`src/rtl/mult_issue_if.sv`:
```
// Handshake and operand/result bus between the multiply issue controller and its surroundings.
// master: the controller side; slave: the producer/multiplier/consumer side.
interface mult_issue_if #(
    parameter int unsigned NUM_BITS = 7
);
    logic                    in_valid;
    logic                    in_ready;
    logic [NUM_BITS-1:0]     in_multiplier;
    logic [NUM_BITS-1:0]     in_multiplicand;
    logic                    in_multiplier_t;
    logic                    in_multiplicand_t;
    logic                    start;
    logic                    start_t;
    logic [NUM_BITS-1:0]     multiplier;
    logic [NUM_BITS-1:0]     multiplicand;
    logic                    multiplier_t;
    logic                    multiplicand_t;
    logic [2*NUM_BITS-1:0]   product;
    logic                    out_valid;
    logic                    out_ready;
    logic [2*NUM_BITS-1:0]   out_product;
    logic                    out_taint;

    modport master (
        input  in_valid, in_multiplier, in_multiplicand, in_multiplier_t, in_multiplicand_t,
        input  product, out_ready,
        output in_ready, start, start_t, multiplier, multiplicand, multiplier_t, multiplicand_t,
        output out_valid, out_product, out_taint
    );

    modport slave (
        output in_valid, in_multiplier, in_multiplicand, in_multiplier_t, in_multiplicand_t,
        output product, out_ready,
        input  in_ready, start, start_t, multiplier, multiplicand, multiplier_t, multiplicand_t,
        input  out_valid, out_product, out_taint
    );
endinterface

```
`src/rtl/mult_issue_ctrl.sv`:
```
// Queues operand pairs and issues them one at a time to a fixed-latency sequential multiplier,
// capturing each product (with its taint) and holding it until the consumer accepts.
module mult_issue_ctrl #(
    parameter int unsigned NUM_BITS    = 7,
    parameter int unsigned DEPTH       = 4,
    parameter int unsigned MUL_LATENCY = 16
) (
    input  logic                   clk,
    input  logic                   rst,
    mult_issue_if.master           bus,
    output logic [$clog2(DEPTH):0] fifo_count_o
);
    localparam int unsigned PtrW   = $clog2(DEPTH);
    localparam int unsigned CountW = PtrW + 1;
    localparam int unsigned CntW   = $clog2(MUL_LATENCY + 1);

    typedef struct packed {
        logic [NUM_BITS-1:0] mplier;
        logic [NUM_BITS-1:0] mcand;
        logic                mplier_t;
        logic                mcand_t;
    } entry_t;

    typedef enum logic [1:0] {StIdle, StStart, StWait, StDone} state_e;

    state_e              state_q, state_d;
    entry_t              mem_q [DEPTH];
    logic [PtrW-1:0]     wr_ptr_q, wr_ptr_d;
    logic [PtrW-1:0]     rd_ptr_q, rd_ptr_d;
    logic [CountW-1:0]   count_q, count_d;
    logic [CntW-1:0]     cnt_q, cnt_d;
    entry_t              op_q, op_d;
    logic                out_valid_q, out_valid_d;
    logic [2*NUM_BITS-1:0] out_product_q, out_product_d;
    logic                out_taint_q, out_taint_d;
    logic                full, push, pop;
    entry_t              in_entry;

    assign full     = (count_q == CountW'(DEPTH));
    assign push     = bus.in_valid && !full;
    assign in_entry = '{mplier:   bus.in_multiplier,
                        mcand:    bus.in_multiplicand,
                        mplier_t: bus.in_multiplier_t,
                        mcand_t:  bus.in_multiplicand_t};

    // Issue FSM: at most one operation in flight, operands latched at the pop.
    always_comb begin
        state_d       = state_q;
        cnt_d         = cnt_q;
        op_d          = op_q;
        out_valid_d   = out_valid_q;
        out_product_d = out_product_q;
        out_taint_d   = out_taint_q;
        pop           = 1'b0;
        case (state_q)
            StIdle: begin
                if (count_q != '0) begin
                    pop     = 1'b1;
                    op_d    = mem_q[rd_ptr_q];
                    state_d = StStart;
                end
            end
            StStart: begin
                cnt_d   = CntW'(MUL_LATENCY - 1);
                state_d = StWait;
            end
            StWait: begin
                if (cnt_q == '0) begin
                    out_product_d = bus.product;
                    out_taint_d   = op_q.mplier_t | op_q.mcand_t;
                    out_valid_d   = 1'b1;
                    state_d       = StDone;
                end else begin
                    cnt_d = cnt_q - CntW'(1);
                end
            end
            StDone: begin
                if (bus.out_ready) begin
                    out_valid_d = 1'b0;
                    state_d     = StIdle;
                end
            end
            default: state_d = StIdle;
        endcase
    end

    always_comb begin
        wr_ptr_d = wr_ptr_q;
        rd_ptr_d = rd_ptr_q;
        count_d  = count_q;
        if (push) wr_ptr_d = wr_ptr_q + PtrW'(1);
        if (pop)  rd_ptr_d = rd_ptr_q + PtrW'(1);
        case ({push, pop})
            2'b10:   count_d = count_q + CountW'(1);
            2'b01:   count_d = count_q - CountW'(1);
            default: count_d = count_q;
        endcase
    end

    // Storage needs no reset: occupancy is tracked by the pointers and count alone.
    always_ff @(posedge clk) begin
        if (push) mem_q[wr_ptr_q] <= in_entry;
    end

    always_ff @(posedge clk or posedge rst) begin
        if (rst) begin
            state_q       <= StIdle;
            wr_ptr_q      <= '0;
            rd_ptr_q      <= '0;
            count_q       <= '0;
            cnt_q         <= '0;
            op_q          <= '0;
            out_valid_q   <= 1'b0;
            out_product_q <= '0;
            out_taint_q   <= 1'b0;
        end else begin
            state_q       <= state_d;
            wr_ptr_q      <= wr_ptr_d;
            rd_ptr_q      <= rd_ptr_d;
            count_q       <= count_d;
            cnt_q         <= cnt_d;
            op_q          <= op_d;
            out_valid_q   <= out_valid_d;
            out_product_q <= out_product_d;
            out_taint_q   <= out_taint_d;
        end
    end

    assign bus.in_ready       = !full;
    assign bus.start          = (state_q == StStart);
    assign bus.start_t        = 1'b0;
    assign bus.multiplier     = op_q.mplier;
    assign bus.multiplicand   = op_q.mcand;
    assign bus.multiplier_t   = op_q.mplier_t;
    assign bus.multiplicand_t = op_q.mcand_t;
    assign bus.out_valid      = out_valid_q;
    assign bus.out_product    = out_product_q;
    assign bus.out_taint      = out_taint_q;
    assign fifo_count_o       = count_q;

endmodule

```
`src/flat_wrapper.sv`:
```
// flat-port wrapper written by rule: the top's interface ports become plain ports
module mult_issue_ctrl_flat 
#(
    parameter int unsigned NUM_BITS    = 7,
    parameter int unsigned DEPTH       = 4,
    parameter int unsigned MUL_LATENCY = 16
)
  (clk, rst, fifo_count_o, bus_in_valid, bus_in_multiplier, bus_in_multiplicand, bus_in_multiplier_t, bus_in_multiplicand_t, bus_product, bus_out_ready, bus_in_ready, bus_start, bus_start_t, bus_multiplier, bus_multiplicand, bus_multiplier_t, bus_multiplicand_t, bus_out_valid, bus_out_product, bus_out_taint);
  mult_issue_if #(.NUM_BITS(NUM_BITS)) bus_i ();
  input  logic clk;
  input  logic rst;
  output logic [$clog2(DEPTH):0] fifo_count_o;
  input wire logic [$bits(bus_i.in_valid)-1:0] bus_in_valid;
  input wire logic [$bits(bus_i.in_multiplier)-1:0] bus_in_multiplier;
  input wire logic [$bits(bus_i.in_multiplicand)-1:0] bus_in_multiplicand;
  input wire logic [$bits(bus_i.in_multiplier_t)-1:0] bus_in_multiplier_t;
  input wire logic [$bits(bus_i.in_multiplicand_t)-1:0] bus_in_multiplicand_t;
  input wire logic [$bits(bus_i.product)-1:0] bus_product;
  input wire logic [$bits(bus_i.out_ready)-1:0] bus_out_ready;
  output wire logic [$bits(bus_i.in_ready)-1:0] bus_in_ready;
  output wire logic [$bits(bus_i.start)-1:0] bus_start;
  output wire logic [$bits(bus_i.start_t)-1:0] bus_start_t;
  output wire logic [$bits(bus_i.multiplier)-1:0] bus_multiplier;
  output wire logic [$bits(bus_i.multiplicand)-1:0] bus_multiplicand;
  output wire logic [$bits(bus_i.multiplier_t)-1:0] bus_multiplier_t;
  output wire logic [$bits(bus_i.multiplicand_t)-1:0] bus_multiplicand_t;
  output wire logic [$bits(bus_i.out_valid)-1:0] bus_out_valid;
  output wire logic [$bits(bus_i.out_product)-1:0] bus_out_product;
  output wire logic [$bits(bus_i.out_taint)-1:0] bus_out_taint;
  assign bus_i.in_valid = bus_in_valid;
  assign bus_i.in_multiplier = bus_in_multiplier;
  assign bus_i.in_multiplicand = bus_in_multiplicand;
  assign bus_i.in_multiplier_t = bus_in_multiplier_t;
  assign bus_i.in_multiplicand_t = bus_in_multiplicand_t;
  assign bus_i.product = bus_product;
  assign bus_i.out_ready = bus_out_ready;
  assign bus_in_ready = bus_i.in_ready;
  assign bus_start = bus_i.start;
  assign bus_start_t = bus_i.start_t;
  assign bus_multiplier = bus_i.multiplier;
  assign bus_multiplicand = bus_i.multiplicand;
  assign bus_multiplier_t = bus_i.multiplier_t;
  assign bus_multiplicand_t = bus_i.multiplicand_t;
  assign bus_out_valid = bus_i.out_valid;
  assign bus_out_product = bus_i.out_product;
  assign bus_out_taint = bus_i.out_taint;
  mult_issue_ctrl #(.NUM_BITS(NUM_BITS), .DEPTH(DEPTH), .MUL_LATENCY(MUL_LATENCY)) u_core (.clk(clk), .rst(rst), .bus(bus_i), .fifo_count_o(fifo_count_o));
endmodule
```
`config.mk`:
```
export PLATFORM = asap7
export DESIGN_NAME = mult_issue_ctrl_flat
export DESIGN_NICKNAME = d
export VERILOG_FILES = /design/src/rtl/mult_issue_if.sv /design/src/rtl/mult_issue_ctrl.sv /design/src/flat_wrapper.sv
export SDC_FILE = /design/constraint.sdc
export NUM_CORES = 1
export LEC_CHECK = 0
export ABC_AREA = 1
export BUFFER_PORTS_ARGS = -buffer_cell BUFx2_ASAP7_75t_R
export CELL_PAD_IN_SITES_DETAIL_PLACEMENT = 0
export CELL_PAD_IN_SITES_GLOBAL_PLACEMENT = 1
export CORE_MARGIN = 1.5
export CORE_UTILIZATION = 43
export CORNER = WC
export DETAILED_ROUTE_END_ITERATION = 16
export PLACE_DENSITY = 0.76
export RECOVER_POWER = 50
export SETUP_SLACK_MARGIN = 30.0
export SYNTH_ARGS = -nofsm -noshare
export SYNTH_HDL_FRONTEND = slang
export SYNTH_SLANG_ARGS = --single-unit
```
`constraint.sdc`:
```
# times in ps, capacitances in fF
create_clock -name clk -period 350 [get_ports clk]
set_input_delay 17.5 -clock clk [delete_from_list [all_inputs] [get_ports clk]]
set_output_delay 17.5 -clock clk [all_outputs]
set_load 5 [all_outputs]
```
==> impl_metrics.yaml, run 1 <==
setup_path:
  cp_max_fo: 6
  crit_path_start_kind: "flip-flop"
  path_delay_family: "buffers and inverters"
  path_cells: "BUFx3 -> NAND2x2 -> OAI21x1 -> BUFx6f -> BUFx6f -> NOR2x2 -> AOI21x1 -> AOI21x1"
  worstPathArrival_ps: 441
  required_ps: 420
  startpoint: "u_core.fifo_count_o[0]$_DFFE_PP0P_"
  r2r_cells: 8
  critPathCapture: "u_core.fifo_count_o[2]$_DFFE_PP0P_"
  r2r-end: "u_core.fifo_count_o[2]$_DFFE_PP0P_"
  cp-end-kind: "flip-flop"
  cp.depth: 8
  reg2reg_slack_ps: -21
  critPathMaxStageDelay_ps: 103
  r2r_start: "u_core.fifo_count_o[0]$_DFFE_PP0P_"
  crit_buf_inv: 3
  crit_slowest_cell: "DFFASRHQNx1"
  crit_type: "flip-flop to flip-flop"
drt:
  drc_errors: 0
  wl_m2_um: 700
  routedWlPerCell_um: 1.83
  ant_nets: 0
  wirelength_um: 1840
  wl_m4_um: 148
  drt_iter0_markers: 87
  first_pass_iters: 3
  vias: 6202
  dr_wl_m3_um: 952
  routed_via_density: 6.17
floorplanning:
  die_w_um: 16.9
  ios: 72
  rows: 51
  initial_core_util_pct: 43.6
  die_area_um2: 286
  core_area_um2: 191
  die_y_um: 16.9
synthesis:
  synthSimpleGateAreaFrac_pct: 12.2
  synthCells: 625
  synth-xor-area-share_pct: 1.35
  yosys_warnings: 1
  yosysMostFrequentCell: "OAI21x1"
  yosys-top-cells-count: "OAI21x1, INVx1, DFFHQNx1"
  synth_area_um2: 83.4
  synth_top_area_share_pct: 22.4
  synthTopCellsByArea: "DFFHQNx1, DFFASRHQNx1, OAI21x1, AOI21x1, INVx1"
  seq_area_frac_synth_pct: 43.3
  ys.flop_type: "DFFHQNx1"
  synth_compound_area_share_pct: 32.4
  synth_comb_area_leader: "compound AO/OA/AOI/OAI gates"
  synthDistinctLibCells: 25
  syn_area_per_cell_um2: 0.133
  synth_top_cell_by_area: "DFFHQNx1"
  ys_ff_latch: 110
  async_flop_share_pct: 41.8
  synth-adder-area-share_pct: 0
sta:
  clock.fmax_mhz: 2700
  fin_setup_tns_ps: -337
  setup_viol: 68
  slew_headroom_pct: 25.7
  rsz0062_at_grt: "yes"
  setup_ws_ps: -21.0
  fin_hold_ws_ps: 5.27
  hold_violations: 0
  final-max-slew-violation-count: 0
  finalClockSkew_ps: 9.63
  fin_crit_sh_pct: 106
  fin_crit_ps: 371
  tightest_slew_ps: 238
power_and_ir_drop:
  powerDensity_nw_per_um2: 16900
  leakage_nw: 1190
  vdd_drop_max_mv: 4.56
clock_network:
  clk_latency_ps: 100
  htreeDepth: 3
  path_clk_slew_ps: 47
  cts_buffer_depth: 2
  cts_buffers: 9
  tritoncts: "done"
  cts_root_buf: "BUFx4"
  clock_sinks: 110
hold_path:
  hp-class: "input pin to flip-flop"
run_status:
  outcome: "finished with violations"
  violations: "negative setup slack"
job:
  drv_cap: 0
grt:
  gr-total-overflow: 0
  grt_max_degree: 35
  grt_pass1_vias: 5943
  grt_first_pass_wirelength_um: 2900
  track_usage_pct: 7.89
placed_design:
  detailedPlace.worstSlack_ps: -11.4
  gp_congestion: 0.528
  dp_hpwl_um: 1250
  place_area_um2: 96.4
  io_buffers: 70
cells_and_area:
  area_delta_synth_final_pct: 33.3
  fillers: 946
  antenna_cells: 0
  finalNetCount: 932
  final_util_pct: 58.1
  layout-drive-gt1-share_pct: 35.3
  final_area_um2: 111
logic make-up (layout without fill, tap and decap cells):
kind of cell	count (synthesis)	after routing
compound gates	238	238
buf+inv	170	403
flops	110	110
simple gates	98	98
xor+xnor	7	7
other cells	2	47
placed cells by master (no fill, tap or decap), drive strengths merged:
master / count
XOR2: 7
AOI21: 52
OAI21: 148
NOR3: 1
BUF: 268
OA21: 1
TIEHI: 46
DFFASRHQN: 46
AOI211: 1
NOR2: 45
AO21: 32
NAND2: 19
AND2: 9
DFFHQN: 64
OR3: 4
NAND3: 18
AND3: 2
INV: 135
TIELO: 1
OA22: 4
worst min-delay path by stage:
stage	start	to	slack, ps	cells after the start
finish	bus_product[13]	u_core.bus.out_product[13]$_DFFE_PP0P_	5	5
global route	bus_product[0]	u_core.bus.out_product[0]$_DFFE_PP0P_	0.7	5
CTS	bus_product[0]	u_core.bus.out_product[0]$_DFFE_PP0P_	0.3	5
detailed placement	rst	u_core.bus.out_product[3]$_DFFE_PP0P_	45	2
global placement	rst	u_core.bus.out_product[3]$_DFFE_PP0P_	44	2
floorplan	bus_product[0]	u_core.bus.out_product[0]$_DFFE_PP0P_	32	2
metrics by stage:
step	instances	power (mW)
3_3_place_gp	866	1.56
4_1_cts	992	1.84
5_1_grt	1005	1.96
3_5_place_dp	866	1.58
6_report	1005	1.88
2_1_floorplan	670	1.39
per-layer routing:
metal	share of wire, %	track usage (%)
M2	38	17.8
M3	52	17.1
M4	8.0	1.49
M5	2.2	1.74
M6	0	0
M7	0	0
worst reg2reg max path: stages, from the launching register on:
cell,delay (ps)
DFFASRHQNx1,103
BUFx3,40
NAND2x2,17
OAI21x1,38
BUFx6f,48
BUFx6f,32
NOR2x2,17
AOI21x1,19
AOI21x1,30
state kept, by name, summed over array words and instances, names as in the netlist, 2 cells and up:
name / count
u_core.bus.multiplicand: 7
u_core.fifo_count_o: 3
u_core.bus.multiplier: 7
u_core.cnt_q: 5
u_core.rd_ptr_q: 2
u_core.mem_q: 64
u_core.bus.out_product: 14
u_core.wr_ptr_q: 2
u_core.state_q: 2
cell type report:
type / instances / area, um2 / area share [%]
clock inverters: 4 / 0.408 / 0.367
inverters: 131 / 5.92 / 5.33
multi-input cells: 343 / 39.5 / 35.5
repair buffers: 256 / 22.6 / 20.3
flip-flops and latches: 110 / 36.1 / 32.5
well taps: 102 / 2.97 / 2.68
clock buffers: 12 / 1.63 / 1.47
tie cells: 47 / 2.06 / 1.85
report_power, final:
part / internal [mW] / switching [mW] / total, mW
Combinational: 0.479 / 0.637 / 1.12
Clock: 0.0764 / 0.0998 / 0.176
Sequential: 0.514 / 0.0724 / 0.587
what timing repair did:
item | CTS | global route
setup buffers | 30 | 8
pin swaps | 22 | 17
hold buffers | 76 | 2
setup endpoints to repair | 111 | 114
hold endpoints to repair | 95 | 2
gates cloned | 4 | 3
resized for setup | 75 | 29
(Power assumes the default switching activity.)
==> run 2: changes to the inputs <==
- CORE_UTILIZATION: 43 -> 44
- CTS_BUF_LIST: unset -> BUFx4_ASAP7_75t_R
- PLACE_DENSITY: 0.76 -> 0.77
==> run 2 against run 1 <==
The flow still finishes with violations (negative setup slack). Non-clock buffer count did not move. Worst hold slack improved by 2.8 ps. First-iteration DRC count shrank 29%. Die area is 1.9% lower. Register-to-register slack got worse by 8 ps. Clock power shrank 19%. Fmax is 2.4% lower. Largest cell class unchanged.
==> impl_metrics.yaml, run 2 (synthesis results as in run 1) <==
run_status:
  outcome: "finished with violations"
  violations: "negative setup slack"
floorplanning:
  initial_core_util_pct: 45.0
  rows: 50
  die_area_um2: 281
  die_y_um: 16.8
  die_w_um: 16.8
  core_area_um2: 185
  ios: 72
placed_design:
  placed_cells: 856
  dp_hpwl_um: 1220
  io_buffers: 70
  place_area_um2: 95.6
  gp_congestion: 0.533
setup_path:
  startpoint: "u_core.fifo_count_o[1]$_DFFE_PP0P_"
  cp.depth: 6
  critPathMostFrequentCell: "BUFx6f"
  crit_path_start_kind: "flip-flop"
  r2r_start: "u_core.fifo_count_o[1]$_DFFE_PP0P_"
  critPathMaxStageDelay_ps: 101
  crit_buf_inv: 4
  r2r-end: "u_core.mem_q[2][10]$_DFFE_PP_"
  worstPathArrival_ps: 362
  cp_max_fo: 2
  path_delay_family: "buffers and inverters"
  path_cells: "BUFx3 -> AND2x4 -> BUFx6f -> BUFx6f -> NAND2x2 -> BUFx6f"
  cp-end-kind: "output pin"
  reg2reg_slack_ps: -29
  crit_type: "flip-flop to output pin"
  r2r_cells: 7
  critPathCapture: "bus_in_ready"
  required_ps: 333
  crit_slowest_cell: "DFFASRHQNx1"
cells_and_area:
  fillers: 964
  final_common_cell: "BUFx2"
  antenna_cells: 0
  layout-drive-gt1-share_pct: 36.7
  final_area_um2: 112
  largest_register_ffs: 64
  top_register: "u_core.mem_q"
  finalNetCount: 933
  layout_common_cells: "BUFx2, OAI21x1, INVx1, DFFHQNx1, AOI21x1"
  multi_input_area_um2: 40.6
  area_delta_synth_final_pct: 34.1
  layout.cells.non_filler: 1004
  regArea_um2: 36.1
clock_network:
  htreeDepth: 3
  path_clk_slew_ps: 45
  cts_buffer_depth: 2
  clock_sinks: 110
  cts_root_buf: "BUFx4"
  tritoncts: "done"
  clk_latency_ps: 100
  cts_buffers: 9
sta:
  final-max-slew-violation-count: 0
  hold_violations: 0
  tightest_slew_ps: 186
  setup_viol: 87
  fin_crit_sh_pct: 109
  setup_ws_ps: -30.0
  rsz0062_at_grt: "yes"
  clock.fmax_mhz: 2630
  slew_headroom_pct: 41.8
  fin_crit_ps: 380
  finalClockSkew_ps: 8.36
  fin_setup_tns_ps: -1608
  fin_hold_ws_ps: 8.05
job:
  drv_cap: 0
grt:
  track_usage_pct: 8.22
  gr-total-overflow: 0
  grt_max_degree: 27
  grt_pass1_vias: 5980
  grt_first_pass_wirelength_um: 3000
power_and_ir_drop:
  vdd_drop_max_mv: 4.84
  leakage_nw: 1180
  powerDensity_nw_per_um2: 16800
  power.total_mw: 1.88
drt:
  routed_via_density: 6.27
  first_pass_iters: 4
  wirelength_um: 1880
  drt_iter0_markers: 62
  vias: 6296
  ant_nets: 0
  drc_errors: 0
  routedWlPerCell_um: 1.87
hold_path:
  hp-class: "input pin to flip-flop"
## run 2: changes by cell type in the layout (fill, tap and decap cells not counted), sizes merged
cell	before	now
INV	135	136
CKINVDC	0	1
NOR2	45	46
BUF	268	266
## run 2: repair_timing
action,in CTS,in global routing
endpoints found under the setup margin,112,115
resized for setup,98,19
setup buffers,38,8
hold endpoints to repair,103,7
cloned,9,0
pin swaps,19,6
hold buffers,70,7
## run 2: worst reg2reg max path: stages, from the launching register on
cell and delay, ps:
DFFASRHQNx1 101, BUFx2 39, NAND2x1 23, OAI21x1 31
BUFx6f 37, OR3x1 59, BUFx6f 44, OAI21x1 22
## run 2: final cells by class
type                            count  share of cell area [%]
Multi-Input combinational cell    344                    36.3
Sequential cell                   110                    32.3
Timing Repair Buffer              256                    20.2
Inverter                          131                    5.29
Tap cell                          100                    2.61
Tie cell                           47                    1.84
Clock buffer                       10                   0.913
Clock inverter                      6                   0.587
## run 2: layer usage
metal | up-vias | routed length [um] | GRT usage (%)
M2 | 3495 | 736 | 18.9
M5 | 2 | 44 | 2.19
M4 | 42 | 119 | 1.30
M6 | 0 | 0 | 0
M7 | - | 0 | 0
M3 | 286 | 982 | 17.3
M1 | 2471 | - | -
## run 2: where the power goes
group,internal [mW],switching [mW]
Combinational,0.491,0.657
Clock,0.0464,0.0967
Sequential,0.514,0.0741
Total,1.05,0.828
## run 2: worst min path at each step
stage	start	endpoint	slack (ps)	cells after the start
after global routing	bus_product[13]	u_core.bus.out_product[13]$_DFFE_PP0P_	2	5
after global placement	rst	u_core.bus.out_product[10]$_DFFE_PP0P_	59	2
after CTS	bus_product[10]	u_core.bus.out_product[10]$_DFFE_PP0P_	0.2	5
after floorplan	bus_product[0]	u_core.bus.out_product[0]$_DFFE_PP0P_	32	2
final	bus_product[4]	u_core.bus.out_product[4]$_DFFE_PP0P_	8	5
after detailed placement	rst	u_core.bus.out_product[10]$_DFFE_PP0P_	60	2
## run 2: stage by stage
step	util, %	setup WS (ps)
final	60.4	-30.0
after global routing	60.4	-46.1
after CTS	59.5	-34.0
after detailed placement	51.6	-7.49
after global placement	51.6	-3.42
after floorplan	-	-27.8
